**src/rtl/rggen_axi4lite_initiator_if.sv**
```systemverilog
// AXI4-Lite channel bundle between the rggen initiator (master) and a register slave.
interface rggen_axi4lite_initiator_if #(
    parameter int ADDRESS_WIDTH = 8,
    parameter int BUS_WIDTH     = 32
);
    logic                     awvalid;
    logic                     awready;
    logic [ADDRESS_WIDTH-1:0] awaddr;
    logic [2:0]               awprot;
    logic                     wvalid;
    logic                     wready;
    logic [BUS_WIDTH-1:0]     wdata;
    logic [BUS_WIDTH/8-1:0]   wstrb;
    logic                     bvalid;
    logic                     bready;
    logic [1:0]               bresp;
    logic                     arvalid;
    logic                     arready;
    logic [ADDRESS_WIDTH-1:0] araddr;
    logic [2:0]               arprot;
    logic                     rvalid;
    logic                     rready;
    logic [BUS_WIDTH-1:0]     rdata;
    logic [1:0]               rresp;

    modport master (
        output awvalid, awaddr, awprot, input awready,
        output wvalid, wdata, wstrb, input wready,
        input bvalid, bresp, output bready,
        output arvalid, araddr, arprot, input arready,
        input rvalid, rdata, rresp, output rready
    );

    modport slave (
        input awvalid, awaddr, awprot, output awready,
        input wvalid, wdata, wstrb, output wready,
        output bvalid, bresp, input bready,
        input arvalid, araddr, arprot, output arready,
        output rvalid, rdata, rresp, input rready
    );
endinterface

```
**src/rtl/rggen_axi4lite_initiator.sv**
```systemverilog
// Host request/response to AXI4-Lite master bridge with a single transaction in flight.
// Define RGGEN_AXI4LITE_INITIATOR_RESPONSE_REGISTER_EN to register the host response path.
module rggen_axi4lite_initiator #(
    parameter int ADDRESS_WIDTH = 8,
    parameter int BUS_WIDTH     = 32
) (
    input  logic                     i_clk,
    input  logic                     i_rst_n,
    input  logic                     i_request_valid,
    output logic                     o_request_ready,
    input  logic                     i_request_write,
    input  logic [ADDRESS_WIDTH-1:0] i_request_address,
    input  logic [BUS_WIDTH-1:0]     i_request_write_data,
    input  logic [BUS_WIDTH/8-1:0]   i_request_strobe,
    output logic                     o_response_valid,
    input  logic                     i_response_ready,
    output logic [BUS_WIDTH-1:0]     o_response_read_data,
    output logic [1:0]               o_response_status,
    rggen_axi4lite_initiator_if.master axi
);
    typedef enum logic [2:0] {
        IDLE,
        WRITE_REQUEST,
        READ_REQUEST,
        WAIT_RESPONSE
`ifdef RGGEN_AXI4LITE_INITIATOR_RESPONSE_REGISTER_EN
        , RESPONSE_OUT
`endif
    } state_e;

    state_e                   state;
    logic                     write_q;
    logic [ADDRESS_WIDTH-1:0] address_q;
    logic [BUS_WIDTH-1:0]     write_data_q;
    logic [BUS_WIDTH/8-1:0]   strobe_q;
    logic                     awvalid_q;
    logic                     wvalid_q;
    logic                     arvalid_q;
    logic                     aw_done;
    logic                     w_done;
    logic                     aw_hs;
    logic                     w_hs;
    logic                     ar_hs;
    logic                     wait_write;
    logic                     wait_read;

    assign aw_hs      = awvalid_q && axi.awready;
    assign w_hs       = wvalid_q && axi.wready;
    assign ar_hs      = arvalid_q && axi.arready;
    assign wait_write = (state == WAIT_RESPONSE) && write_q;
    assign wait_read  = (state == WAIT_RESPONSE) && !write_q;

    assign o_request_ready = i_rst_n && (state == IDLE);

    assign axi.awvalid = awvalid_q;
    assign axi.awaddr  = address_q;
    assign axi.awprot  = 3'b000;
    assign axi.wvalid  = wvalid_q;
    assign axi.wdata   = write_data_q;
    assign axi.wstrb   = strobe_q;
    assign axi.arvalid = arvalid_q;
    assign axi.araddr  = address_q;
    assign axi.arprot  = 3'b000;

`ifdef RGGEN_AXI4LITE_INITIATOR_RESPONSE_REGISTER_EN
    logic                 response_valid_q;
    logic [BUS_WIDTH-1:0] response_data_q;
    logic [1:0]           response_status_q;

    // Slave side always ready while waiting; the host sees a registered copy.
    assign axi.bready           = wait_write;
    assign axi.rready           = wait_read;
    assign o_response_valid     = i_rst_n && response_valid_q;
    assign o_response_read_data = response_data_q;
    assign o_response_status    = response_status_q;
`else
    // Host handshake and AXI B/R handshake coincide in this build.
    assign axi.bready           = wait_write && i_response_ready;
    assign axi.rready           = wait_read && i_response_ready;
    assign o_response_valid     = i_rst_n && ((wait_write && axi.bvalid) || (wait_read && axi.rvalid));
    assign o_response_read_data = wait_read ? axi.rdata : '0;
    assign o_response_status    = wait_write ? axi.bresp : (wait_read ? axi.rresp : 2'b00);
`endif

    always_ff @(posedge i_clk) begin
        if (!i_rst_n) begin
            state        <= IDLE;
            write_q      <= 1'b0;
            address_q    <= '0;
            write_data_q <= '0;
            strobe_q     <= '0;
            awvalid_q    <= 1'b0;
            wvalid_q     <= 1'b0;
            arvalid_q    <= 1'b0;
            aw_done      <= 1'b0;
            w_done       <= 1'b0;
`ifdef RGGEN_AXI4LITE_INITIATOR_RESPONSE_REGISTER_EN
            response_valid_q  <= 1'b0;
            response_data_q   <= '0;
            response_status_q <= 2'b00;
`endif
        end else begin
            case (state)
                IDLE: begin
                    if (i_request_valid) begin
                        write_q      <= i_request_write;
                        address_q    <= i_request_address;
                        write_data_q <= i_request_write_data;
                        strobe_q     <= i_request_strobe;
                        aw_done      <= 1'b0;
                        w_done       <= 1'b0;
                        if (i_request_write) begin
                            awvalid_q <= 1'b1;
                            wvalid_q  <= 1'b1;
                            state     <= WRITE_REQUEST;
                        end else begin
                            arvalid_q <= 1'b1;
                            state     <= READ_REQUEST;
                        end
                    end
                end
                WRITE_REQUEST: begin
                    if (aw_hs) begin
                        awvalid_q <= 1'b0;
                        aw_done   <= 1'b1;
                    end
                    if (w_hs) begin
                        wvalid_q <= 1'b0;
                        w_done   <= 1'b1;
                    end
                    if ((aw_done || aw_hs) && (w_done || w_hs)) begin
                        state <= WAIT_RESPONSE;
                    end
                end
                READ_REQUEST: begin
                    if (ar_hs) begin
                        arvalid_q <= 1'b0;
                        state     <= WAIT_RESPONSE;
                    end
                end
                WAIT_RESPONSE: begin
`ifdef RGGEN_AXI4LITE_INITIATOR_RESPONSE_REGISTER_EN
                    if (write_q ? axi.bvalid : axi.rvalid) begin
                        response_valid_q  <= 1'b1;
                        response_data_q   <= write_q ? '0 : axi.rdata;
                        response_status_q <= write_q ? axi.bresp : axi.rresp;
                        state             <= RESPONSE_OUT;
                    end
`else
                    if (o_response_valid && i_response_ready) begin
                        state <= IDLE;
                    end
`endif
                end
`ifdef RGGEN_AXI4LITE_INITIATOR_RESPONSE_REGISTER_EN
                RESPONSE_OUT: begin
                    if (i_response_ready) begin
                        response_valid_q <= 1'b0;
                        state            <= IDLE;
                    end
                end
`endif
                default: state <= IDLE;
            endcase
        end
    end
endmodule

```
**src/flat_wrapper.sv**
```systemverilog
// flat-port wrapper written by rule: the top's interface ports become plain ports
module rggen_axi4lite_initiator_flat 
#(
    parameter int ADDRESS_WIDTH = 8,
    parameter int BUS_WIDTH     = 32
)
  (i_clk, i_rst_n, i_request_valid, o_request_ready, i_request_write, i_request_address, i_request_write_data, i_request_strobe, o_response_valid, i_response_ready, o_response_read_data, o_response_status, axi_awvalid, axi_awaddr, axi_awprot, axi_awready, axi_wvalid, axi_wdata, axi_wstrb, axi_wready, axi_bvalid, axi_bresp, axi_bready, axi_arvalid, axi_araddr, axi_arprot, axi_arready, axi_rvalid, axi_rdata, axi_rresp, axi_rready);
  rggen_axi4lite_initiator_if #(.ADDRESS_WIDTH(ADDRESS_WIDTH), .BUS_WIDTH(BUS_WIDTH)) axi_i ();
  input  logic i_clk;
  input  logic i_rst_n;
  input  logic i_request_valid;
  output logic o_request_ready;
  input  logic i_request_write;
  input  logic [ADDRESS_WIDTH-1:0] i_request_address;
  input  logic [BUS_WIDTH-1:0] i_request_write_data;
  input  logic [BUS_WIDTH/8-1:0] i_request_strobe;
  output logic o_response_valid;
  input  logic i_response_ready;
  output logic [BUS_WIDTH-1:0] o_response_read_data;
  output logic [1:0] o_response_status;
  output wire logic [$bits(axi_i.awvalid)-1:0] axi_awvalid;
  output wire logic [$bits(axi_i.awaddr)-1:0] axi_awaddr;
  output wire logic [$bits(axi_i.awprot)-1:0] axi_awprot;
  input wire logic [$bits(axi_i.awready)-1:0] axi_awready;
  output wire logic [$bits(axi_i.wvalid)-1:0] axi_wvalid;
  output wire logic [$bits(axi_i.wdata)-1:0] axi_wdata;
  output wire logic [$bits(axi_i.wstrb)-1:0] axi_wstrb;
  input wire logic [$bits(axi_i.wready)-1:0] axi_wready;
  input wire logic [$bits(axi_i.bvalid)-1:0] axi_bvalid;
  input wire logic [$bits(axi_i.bresp)-1:0] axi_bresp;
  output wire logic [$bits(axi_i.bready)-1:0] axi_bready;
  output wire logic [$bits(axi_i.arvalid)-1:0] axi_arvalid;
  output wire logic [$bits(axi_i.araddr)-1:0] axi_araddr;
  output wire logic [$bits(axi_i.arprot)-1:0] axi_arprot;
  input wire logic [$bits(axi_i.arready)-1:0] axi_arready;
  input wire logic [$bits(axi_i.rvalid)-1:0] axi_rvalid;
  input wire logic [$bits(axi_i.rdata)-1:0] axi_rdata;
  input wire logic [$bits(axi_i.rresp)-1:0] axi_rresp;
  output wire logic [$bits(axi_i.rready)-1:0] axi_rready;
  assign axi_awvalid = axi_i.awvalid;
  assign axi_awaddr = axi_i.awaddr;
  assign axi_awprot = axi_i.awprot;
  assign axi_i.awready = axi_awready;
  assign axi_wvalid = axi_i.wvalid;
  assign axi_wdata = axi_i.wdata;
  assign axi_wstrb = axi_i.wstrb;
  assign axi_i.wready = axi_wready;
  assign axi_i.bvalid = axi_bvalid;
  assign axi_i.bresp = axi_bresp;
  assign axi_bready = axi_i.bready;
  assign axi_arvalid = axi_i.arvalid;
  assign axi_araddr = axi_i.araddr;
  assign axi_arprot = axi_i.arprot;
  assign axi_i.arready = axi_arready;
  assign axi_i.rvalid = axi_rvalid;
  assign axi_i.rdata = axi_rdata;
  assign axi_i.rresp = axi_rresp;
  assign axi_rready = axi_i.rready;
  rggen_axi4lite_initiator #(.ADDRESS_WIDTH(ADDRESS_WIDTH), .BUS_WIDTH(BUS_WIDTH)) u_core (.i_clk(i_clk), .i_rst_n(i_rst_n), .i_request_valid(i_request_valid), .o_request_ready(o_request_ready), .i_request_write(i_request_write), .i_request_address(i_request_address), .i_request_write_data(i_request_write_data), .i_request_strobe(i_request_strobe), .o_response_valid(o_response_valid), .i_response_ready(i_response_ready), .o_response_read_data(o_response_read_data), .o_response_status(o_response_status), .axi(axi_i));
endmodule
```
**config.mk**
```make
export PLATFORM = ihp-sg13g2
export DESIGN_NAME = rggen_axi4lite_initiator_flat
export DESIGN_NICKNAME = d
export VERILOG_FILES = /design/src/rtl/rggen_axi4lite_initiator_if.sv /design/src/rtl/rggen_axi4lite_initiator.sv /design/src/flat_wrapper.sv
export SDC_FILE = /design/constraint.sdc
export NUM_CORES = 1
export LEC_CHECK = 0
export ABC_AREA = 0
export BUFFER_PORTS_ARGS = -buffer_cell sg13g2_buf_2
export CAP_MARGIN = 30
export CELL_PAD_IN_SITES_DETAIL_PLACEMENT = 1
export CELL_PAD_IN_SITES_GLOBAL_PLACEMENT = 2
export CORE_ASPECT_RATIO = 0.75
export CORE_MARGIN = 18
export CORE_UTILIZATION = 28
export DETAILED_ROUTE_END_ITERATION = 12
export PLACE_DENSITY = 0.9
export RECOVER_POWER = 25
export SLEW_MARGIN = 20
export SYNTH_ARGS = -nofsm -noshare
export SYNTH_HDL_FRONTEND = slang
export SYNTH_SLANG_ARGS = --single-unit
```
**constraint.sdc**
```tcl
create_clock -name i_clk -period 2.4 [get_ports i_clk]
set_clock_uncertainty 0.05 [all_clocks]
set_input_delay 0.48 -clock i_clk [delete_from_list [all_inputs] [get_ports i_clk]]
set_output_delay 0.48 -clock i_clk [all_outputs]
set_load 0.1 [all_outputs]
```
; ---- Yosys cells after proc, flatten, opt, wreduce, memory -nomap -nowiden
; Cells that the tools add are included.
[word_totals]
wordCells = 72
out_inout_bits = 99
inputBits = 90
ff_bits = 53
[classes]
muxes = 24
eq_ne = 11
n_reduce_logical = 27
[ops]
columns = op, count
row1 = $mux W32, 1
row2 = $reduce_and A4 Y1, 4
row3 = $logic_and A1 B1 Y1, 13
row4 = $mux W3, 4
row5 = $pmux W3 S4, 1
row6 = $mux W1, 10
row7 = $pmux W1 S2, 5
row8 = $ne A2 B1 Y1 const B, 4
row9 = $ne A2 B2 Y1 const B, 4
row10 = $eq A3 B2 Y1 const B, 2
row11 = $mux W2, 3
row12 = $reduce_and A3 Y1, 2
row13 = $reduce_bool A2 Y1, 2
row14 = $eq A3 B1 Y1 const B, 1
row15 = $logic_not A3 Y1, 1
row16 = $logic_or A1 B1 Y1, 3
row17 = $reduce_and A2 Y1, 1
row18 = $logic_not A1 Y1, 1

; ---- Longest topological paths before layout
; Gate-level depths: netlist (run 1).
[depth]
ltp_word = 8
ltp_mapped = 5
ltp_nobuf = 3

; ---- Least setup slack after synthesis (run 1)
; No wires, ideal clock.
[synth_path]
path_type = input -> output
startpoint = input i_rst_n
endpoint = output o_request_ready
setup_slack_ns = 0.243
arrival_ns = 1.627
path_buffers = 1
path_stages = 3
required_ns = 1.870
path_cell_list = inv_1 -> buf_1 -> nor3_1
[synth_between]
elab_chain_len = 1
[synth_rtl]
columns = item, line_no
row1 = from (decl), flat_wrapper.sv:10  ; input logic i_rst_n;
row2 = $logic_and A1 B1 Y1, rggen_axi4lite_initiator.sv:53  ; assign o_request_ready = i_rst_n && (state == IDLE);
row3 = to (decl), flat_wrapper.sv:12  ; output logic o_request_ready;
; Every way passes these cells.

; ---- Final worst setup path (run 1)
[layout_path]
startpoint = register u_core.state[1]
endpoint = output o_response_read_data[19]
[layout_between]
elab_chain_len = 3
[layout_rtl]
columns = item, line_no
row1 = from (decl), rggen_axi4lite_initiator.sv:31  ; state_e state;
row2 = from (signal assigned), rggen_axi4lite_initiator.sv:87  ; state <= IDLE;
row3 = from (signal assigned), rggen_axi4lite_initiator.sv:115  ; state <= WRITE_REQUEST;
row4 = from (signal assigned), rggen_axi4lite_initiator.sv:118  ; state <= READ_REQUEST;
row5 = $eq A3 B2 Y1, rggen_axi4lite_initiator.sv:51  ; assign wait_read = (state == WAIT_RESPONSE) && !write_q;
row6 = $logic_and A1 B1 Y1, rggen_axi4lite_initiator.sv:51
row7 = $mux W32, rggen_axi4lite_initiator.sv:81  ; assign o_response_read_data = wait_read ? axi.rdata : '0;
row8 = to (decl), flat_wrapper.sv:19  ; output logic [BUS_WIDTH-1:0] o_response_read_data;
; Every way passes these cells.

==> results of run 1 <==
## worst min path at each step
stage	start	to	slack [ns]	cells past startpoint
2_1_floorplan	u_core.aw_done	u_core.aw_done	0.24	2
3_3_place_gp	u_core.axi.wdata[10]	u_core.axi.wdata[10]	0.24	2
3_5_place_dp	u_core.axi.wdata[27]	u_core.axi.wdata[27]	0.25	2
4_1_cts	u_core.aw_done	u_core.aw_done	0.26	2
5_1_grt	u_core.aw_done	u_core.aw_done	0.27	2
6_report	u_core.axi.wdata[16]	u_core.axi.wdata[16]	0.26	2
## sequential cells by signal (all words and copies together), names as in the netlist, 2 cells and up
signal             cells
u_core.axi.wdata      32
u_core.axi.araddr      8
u_core.axi.wstrb       4
u_core.state           2
## worst min-delay path: stages (launching register included)
cell and delay (ns):
dfrbpq_1 0.18, o21ai_1 0.04, a21oi_1 0.05
## Yosys cell counts (4+ instances only)
cell type,number
dfrbpq_1,52
nand3_1,45
a221oi_1,4
and2_1,37
buf_2,16
o21ai_1,47
inv_1,5
buf_1,25
nand2_1,5
nand2b_1,4
a21oi_1,54
## kinds of logic (layout without fill, tap and decap cells)
group                  count (synthesis)  count (layout)  synth area share
AO/OA/AOI/OAI                        106             106             0.202
buffers and inverters                 49             242            0.0801
flip-flops                            52              52             0.523
multiplexers                           1               1           0.00372
other                                  2              58           0.00298
AND/OR/NAND/NOR                      100             100             0.188
## power groups by stage
stage	clock [uW]	sequential, uW	combinational (uW)
6_report	506	1260	487
5_1_grt	560	1270	519
4_1_cts	522	1260	498
3_5_place_dp	0	1270	497
3_3_place_gp	0	1270	490
2_1_floorplan	0	1440	196
## stage by stage
stage	setup slack, ns	utilization	hold slack (ns)
global route	0.371	0.424	0.271
finish	0.554	0.424	0.256
detailed placement	0.706	0.413	0.250
global placement	0.808	0.413	0.244
floorplan	0.243	-	0.235
CTS	0.498	0.427	0.260
## layer usage
layer / part of all wire / GRT usage / vias to the layer above / routed length (um)
Metal5: 0 / 0 / - / 0
Metal4: 0.0062 / 0 / 0 / 96
Metal3: 0.46 / 0.122 / 17 / 7140
Metal2: 0.53 / 0.177 / 1307 / 8320
Metal1: - / - / 1544 / -
## final cells by class
class,count,area (um2)
flip-flops and latches,52,2550
clock buffers,9,212
clock inverters,4,21.8
multi-input cells,207,1920
fillers,1255,9580
tie cells,58,421
inverters,6,34.5
repair buffers,223,1890
==> flow_metrics.env, run 1 <==
export IMPL_htreeDepth=3
export IMPL_synthCells=310
export IMPL_power_uw=2250
export IMPL_rows=29
export IMPL_synth_top_cell_by_area="dfrbpq_1"
export IMPL_grt_pass1_vias=3238
export IMPL_syn2layout_area_growth_pct=44.6
export IMPL_power_frac_seq=0.560
export IMPL_combPwrFrac=0.216
export IMPL_cts_buffer_depth=2
export IMPL_cts_made_buffers=9
export IMPL_fp_dieH_um=150
export IMPL_vdd_drop_max_mv=2.36
export IMPL_startpoint="u_core.state[1]"
export IMPL_cts_setup_buffers=0
export IMPL_drtAntennaViolNets=0
export IMPL_first_pass_iters=4
export IMPL_cp_num_cells=6
export IMPL_required_ns=1.87
export IMPL_design_area_um2=7040
export IMPL_r2r_setup_slack_ns=0.92
export IMPL_fin_crit_ns=1.85
export IMPL_drt_initial_drc_count=81
export IMPL_rsz0062_at_grt="false"
export IMPL_cellPowerDensity_nw_per_um2=320
export IMPL_gp_congestion=0.578
export IMPL_final_common_cell="buf_2"
export IMPL_rr_endpoint="u_core.axi.wdata[29]"
export IMPL_ys_ff_latch=52
export IMPL_hold_class="reg -> reg"
export IMPL_end_kind="output port"
export IMPL_avgRoutedWirePerCell_um=27.8
export IMPL_gr_total_overflow=0
export IMPL_ys_top_cells_by_area="dfrbpq_1, a21oi_1, o21ai_1, nand3_1, and2_1"
export IMPL_grt_max_degree=9
export IMPL_pin_count=189
export IMPL_nets=647
export IMPL_start_kind="register"
export IMPL_leakagePower_uw=0.576
export IMPL_antennaDiodeCount=0
export IMPL_maxCapViolCount=0
export IMPL_p_int_uw=1630
export IMPL_insertion_delay_ns=0.18
export IMPL_grt_total_usage=0.0730
export IMPL_tapCellCount=0
export IMPL_layout_cells_non_filler=559
export IMPL_critPathTopFamily="buffers and inverters"
export IMPL_die_w_um=188
export IMPL_max_stage_delay_ns=0.22
export IMPL_p_sw_frac=0.277
export IMPL_hold_viol_final=0
export IMPL_tns_ns=0
export IMPL_cp_slowest_cell="dfrbpq_1"
export IMPL_max_freq_mhz=542
export IMPL_critical_path_class="reg -> out"
export IMPL_syn_area_um2=4870
export IMPL_crit_end="o_response_read_data[19]"
export IMPL_final_max_slew_viol_count=0
export IMPL_initial_utilization=0.293
export IMPL_wl_um=15600
export IMPL_switching_power_uw=625
export IMPL_max_slew_worst_pin_slew_ns=0.451
export IMPL_hpwl_um=13400
export IMPL_r2r_start="u_core.state[1]"
export IMPL_postCtsResizedCells=0
export IMPL_yosys_cell_types_count=24
export IMPL_min_period_over_period=0.769
export IMPL_dieArea_um2=28300
export IMPL_p_clk_frac=0.225
export IMPL_tritoncts="built"
export IMPL_cts_sinks=52
export IMPL_layout_drive_gt1_share=0.288
export IMPL_ctsHoldBuffers=0
export IMPL_grt_pass1_wl_um=23400
export IMPL_dp_cells=546
export IMPL_core_um2=16600
export IMPL_yosysWarnings=1
export IMPL_placedInstanceArea_um2=6870
export IMPL_synth_yosys_seq_area_share=0.523
export IMPL_vias_per_cell=5.13
export IMPL_cp_max_fo=8
export IMPL_crit_chain="nand2_1, nor2_2, buf_1, buf_1, and2_1, buf_2"
export IMPL_clk_pin_slew_ns=0.03
export IMPL_drv_fanout=0
export IMPL_antenna_found_initial=0
export IMPL_ys_flop_type="dfrbpq_1"
export IMPL_run_status="finished clean"
export IMPL_synth_top_area_share=0.523
export IMPL_crit_top_cell="buf_1"
export IMPL_drc_errors=0
export IMPL_final_cell_mix="buf_2, buf_1, a21oi_1, dfrbpq_1, tiehi"
export IMPL_io_buffers=182
export IMPL_postSynthAreaPerCell_um2=15.7
export IMPL_vias=2868
export IMPL_cts_root_buffer="buf_8"
export IMPL_slew_headroom=0.820
export IMPL_arrival_ns=1.32
export IMPL_crit_buf_inv=3
export IMPL_r2r_cells=8
export IMPL_setup_viol_count_final=0
Power figures use the tool's default switching activity.
==> run 2: changes to the inputs <==
CORE_UTILIZATION = 26   (was 28)
PLACE_DENSITY = 0.85   (was 0.9)
clock period = 1.7 ns   (was 2.4 ns; I/O delays follow)
==> run 2 against run 1 <==
  * Die area grew 6.0%
  * Clock power is 41% higher
  * Largest power group unchanged
  * Register-to-register slack worse by 0.66 ns
  * Highest routed layer unchanged
==> flow_metrics.env, run 2 (synthesis gave the netlist of run 1 again) <==
export IMPL_run_status="finished clean"
export IMPL_wl_um=16500
export IMPL_rows=31
export IMPL_postCtsResizedCells=0
export IMPL_syn2layout_area_growth_pct=63.5
export IMPL_htreeDepth=3
export IMPL_largest_reg_flops=32
export IMPL_grt_busiest_layer="Metal2"
export IMPL_max_slew_worst_pin_slew_ns=0.457
export IMPL_final_common_cell="buf_2"
export IMPL_cts_made_buffers=9
export IMPL_final_max_slew_viol_count=0
export IMPL_first_pass_iters=4
export IMPL_grt_pass1_wl_um=24100
export IMPL_tapCellCount=0
export IMPL_min_period_over_period=0.921
export IMPL_cts_buffer_depth=2
export IMPL_clk_pin_slew_ns=0.03
export IMPL_end_kind="output port"
export IMPL_maxCapViolCount=0
export IMPL_use_metal3=0.123
export IMPL_drt_initial_drc_count=91
export IMPL_start_kind="register"
export IMPL_tns_ns=0
export IMPL_max_freq_mhz=639
export IMPL_hold_viol_final=0
export IMPL_vdd_drop_max_mv=6.71
export IMPL_r2r_start="u_core.state[1]"
export IMPL_antennaDiodeCount=0
export IMPL_required_ns=1.31
export IMPL_hold_class="reg -> reg"
export IMPL_insertion_delay_ns=0.18
export IMPL_initial_utilization=0.264
export IMPL_drv_fanout=0
export IMPL_use_metal2=0.165
export IMPL_startpoint="u_core.state[1]"
export IMPL_seqCellArea_um2=2550
export IMPL_arrival_ns=1.18
export IMPL_fin_hold_ws_ns=0.259
export IMPL_fp_dieH_um=155
export IMPL_nets=654
export IMPL_cellPowerDensity_nw_per_um2=405
export IMPL_critical_path_class="reg -> out"
export IMPL_die_w_um=194
export IMPL_drtAntennaViolNets=0
export IMPL_use_metal4=0.00235
export IMPL_layout_drive_gt1_share=0.292
export IMPL_gr_total_overflow=0
export IMPL_cts_sinks=52
export IMPL_dieArea_um2=30000
export IMPL_drc_errors=0
export IMPL_antenna_found_initial=0
export IMPL_io_buffers=182
export IMPL_grt_pass1_vias=3198
export IMPL_core_um2=18400
export IMPL_tritoncts="built"
export IMPL_slew_headroom=0.818
export IMPL_avgRoutedWirePerCell_um=29.2
export IMPL_cp_max_fo=8
export IMPL_fin_crit_ns=1.57
export IMPL_grt_total_usage=0.0717
export IMPL_hpwl_um=14000
export IMPL_cts_root_buffer="buf_8"
export IMPL_leakagePower_uw=0.665
export IMPL_hold_path_startpoint="u_core.axi.wdata[17]"
export IMPL_vias_per_cell=5.10
export IMPL_pin_count=189
export IMPL_grt_max_degree=9
export IMPL_gp_congestion=0.525
export IMPL_fillers=1342
export IMPL_multi_input_area_um2=1930
export IMPL_vias=2886
export IMPL_rsz0062_at_grt="false"
export IMPL_setup_viol_count_final=0
export IMPL_final_cell_mix="buf_2, buf_1, a21oi_1, dfrbpq_1, tiehi"
[run 2: power by group]
group          switching [uW]  internal, uW  total [uW]
registers                30.3          1750        1780
clock network             315           397         713
logic                     546           182         728
[run 2: critical path: stages, from the launching register on]
cell and delay [ns]:
dfrbpq_1 0.19, nand2_1 0.11, nor2_2 0.12, buf_2 0.13, buf_1 0.16, and2_1 0.17, buf_16 0.11
[run 2: path summary, 6_finish.rpt]
check	cells after the start	slack [ns]	end
min reg2reg	2	0.26	u_core.axi.wdata[17]
max reg2reg	7	0.26	u_core.axi.wdata[3]
max	6	0.13	o_response_read_data[31]
min	2	0.26	u_core.axi.wdata[17]
[run 2: per-stage QoR]
| stage | std cells | total power (uW) | util | setup slack, ns | instance area, um2 |
|---|---|---|---|---|---|
| finish | 566 | 3220 | 0.432 | 0.135 | 7960 |
| global route | 566 | 3340 | 0.432 | 0.0158 | 7960 |
| CTS | 564 | 3260 | 0.434 | 0.0830 | 8010 |
| detailed placement | 551 | 2540 | 0.422 | 0.255 | 7780 |
| global placement | 551 | 2530 | 0.422 | 0.320 | 7780 |
| floorplan | 366 | 2310 | - | 0.254 | 5290 |
[run 2: timing repair]
action                     CTS  global route
setup buffers                0             2
hold buffers                 0             0
setup endpoints to repair    0             9
[run 2: area by class of cell]
class,count,area share
Inverter,6,0.00433
Timing Repair Buffer,230,0.352
Clock inverter,4,0.00273
Clock buffer,9,0.0267
Sequential cell,52,0.320
Tie cell,58,0.0529
Multi-Input combinational cell,207,0.242
[run 2: routing by layer]
| metal | vias up | routed length, um |
|---|---|---|
| Metal4 | 0 | 168 |
| Metal1 | 1564 | - |
| Metal2 | 1310 | 8520 |
| Metal3 | 12 | 7850 |
| Metal5 | - | 0 |
==> run 3: changes to the inputs <==
PLACE_DENSITY = 0.84   (was 0.85)
==> run 3 against run 2 <==
  * Global-route usage is 0.22 points higher
  * Critical path depth stayed put
  * Clock power is 0.6% higher
  * Utilization is 2.2 points higher
  * Clock-buffer cell count stayed put
  * Register-to-register slack better by 0.07 ns
  * Sequential cell count stayed put
  * Cell count is 1.1% lower
  * Largest cell class unchanged
  * Highest routed layer unchanged
==> flow_metrics.env, run 3 (synthesis gave the netlist of run 1 again) <==
export IMPL_run_status="finished clean"
export IMPL_drc_errors=0
export IMPL_hpwl_um=14200
export IMPL_ctsHoldBuffers=0
export IMPL_max_stage_delay_ns=0.18
export IMPL_end_kind="output port"
export IMPL_core_um2=18400
export IMPL_final_cell_mix="buf_2, buf_1, a21oi_1, dfrbpq_1, tiehi"
export IMPL_cts_made_buffers=9
export IMPL_multi_input_area_um2=1930
export IMPL_min_period_over_period=0.887
export IMPL_crit_chain="nand2_1, nor2_2, buf_1, buf_1, and2_1, buf_16"
export IMPL_die_w_um=194
export IMPL_grt_pass1_vias=3297
export IMPL_cts_buffer_depth=2
export IMPL_hold_class="reg -> reg"
export IMPL_crit_buf_inv=3
export IMPL_fin_crit_ns=1.51
export IMPL_combPwrFrac=0.230
export IMPL_required_ns=1.31
export IMPL_vias=2918
export IMPL_drt_initial_drc_count=95
export IMPL_vias_per_cell=5.21
export IMPL_cp_slowest_cell="dfrbpq_1"
export IMPL_wl_um=16800
export IMPL_avgRoutedWirePerCell_um=30.1
export IMPL_max_freq_mhz=663
export IMPL_leakagePower_uw=0.656
export IMPL_final_common_cell="buf_2"
export IMPL_cp_num_cells=6
export IMPL_p_int_uw=2340
export IMPL_critical_path_class="reg -> out"
export IMPL_tritoncts="built"
export IMPL_io_buffers=182
export IMPL_tns_ns=0
export IMPL_grt_total_usage=0.0739
export IMPL_crit_top_cell="buf_1"
export IMPL_maxCapViolCount=0
export IMPL_power_uw=3240
export IMPL_rows=31
export IMPL_drtAntennaViolNets=0
export IMPL_pin_count=189
export IMPL_htreeDepth=3
export IMPL_p_sw_frac=0.277
export IMPL_cts_sinks=52
export IMPL_arrival_ns=1.12
export IMPL_postCtsResizedCells=0
export IMPL_largest_reg_flops=32
export IMPL_antenna_found_initial=0
export IMPL_seqCellArea_um2=2550
export IMPL_layout_drive_gt1_share=0.288
export IMPL_syn2layout_area_growth_pct=71.8
export IMPL_grt_pass1_wl_um=24800
export IMPL_nets=648
export IMPL_drv_fanout=0
export IMPL_cp_max_fo=7
export IMPL_max_slew_worst_pin_slew_ns=0.454
export IMPL_slew_headroom=0.819
export IMPL_r2r_cells=6
export IMPL_setup_viol_count_final=0
export IMPL_antennaDiodeCount=0
export IMPL_fillers=1308
export IMPL_start_kind="register"
export IMPL_rsz0062_at_grt="false"
export IMPL_p_clk_frac=0.221
export IMPL_hold_viol_final=0
export IMPL_cts_root_buffer="buf_8"
export IMPL_power_frac_seq=0.549
export IMPL_gr_total_overflow=0
export IMPL_first_pass_iters=4
export IMPL_critPathTopFamily="simple AND/OR/NAND/NOR gates"
export IMPL_insertion_delay_ns=0.18
export IMPL_clk_pin_slew_ns=0.03
export IMPL_cellPowerDensity_nw_per_um2=387
export IMPL_final_max_slew_viol_count=0
export IMPL_vdd_drop_max_mv=4.84
export IMPL_grt_max_degree=9
export IMPL_dieArea_um2=30000
export IMPL_fp_dieH_um=155
export IMPL_holdPathStages=2
export IMPL_tapCellCount=0
export IMPL_cts_setup_buffers=0
export IMPL_switching_power_uw=898
export IMPL_gp_congestion=0.518
export IMPL_initial_utilization=0.264
## run 3: power by group through the flow
stage | sequential, uW | clock [uW] | combinational (uW)
finish | 1780 | 717 | 746
global route | 1790 | 796 | 790
CTS | 1780 | 740 | 761
detailed placement | 1800 | 0 | 760
global placement | 1790 | 0 | 748
floorplan | 2030 | 0 | 277
## run 3: worst min-delay path: stages (launching register included)
cell	delay, ns
dfrbpq_1	0.17
o21ai_1	0.04
a21oi_1	0.05
## run 3: per-stage QoR
| stage | cells | worst slack (ns) | hold WS, ns | instance area [um2] | utilization |
|---|---|---|---|---|---|
| floorplan | 366 | 0.254 | 0.235 | 5290 | - |
| global placement | 547 | 0.373 | 0.245 | 8200 | 0.445 |
| detailed placement | 547 | 0.326 | 0.248 | 8200 | 0.445 |
| CTS | 560 | 0.141 | 0.260 | 8440 | 0.457 |
| global route | 560 | 0.0448 | 0.269 | 8370 | 0.454 |
| finish | 560 | 0.192 | 0.255 | 8370 | 0.454 |
## run 3: cell type report
type	instances	area share
timing repair buffer	224	0.383
clock buffer	9	0.0254
inverter	6	0.00412
tie	58	0.0503
multi-input combinational	207	0.230
sequential	52	0.304
clock inverter	4	0.00260
## run 3: layer usage
layer,vias up,routed length (um),track usage
Metal2,1357,9400,0.184
Metal1,1541,-,-
Metal3,20,7310,0.117
Metal4,0,129,0.00132
Metal5,-,0,0
## run 3: worst paths after layout
check                       start                 endpoint  slack [ns]
max               u_core.state[0]  o_response_read_data[1]        0.19
min          u_core.axi.wdata[22]     u_core.axi.wdata[22]        0.25
max reg2reg       u_core.state[1]     u_core.axi.wdata[19]        0.33
min reg2reg  u_core.axi.wdata[22]     u_core.axi.wdata[22]        0.25
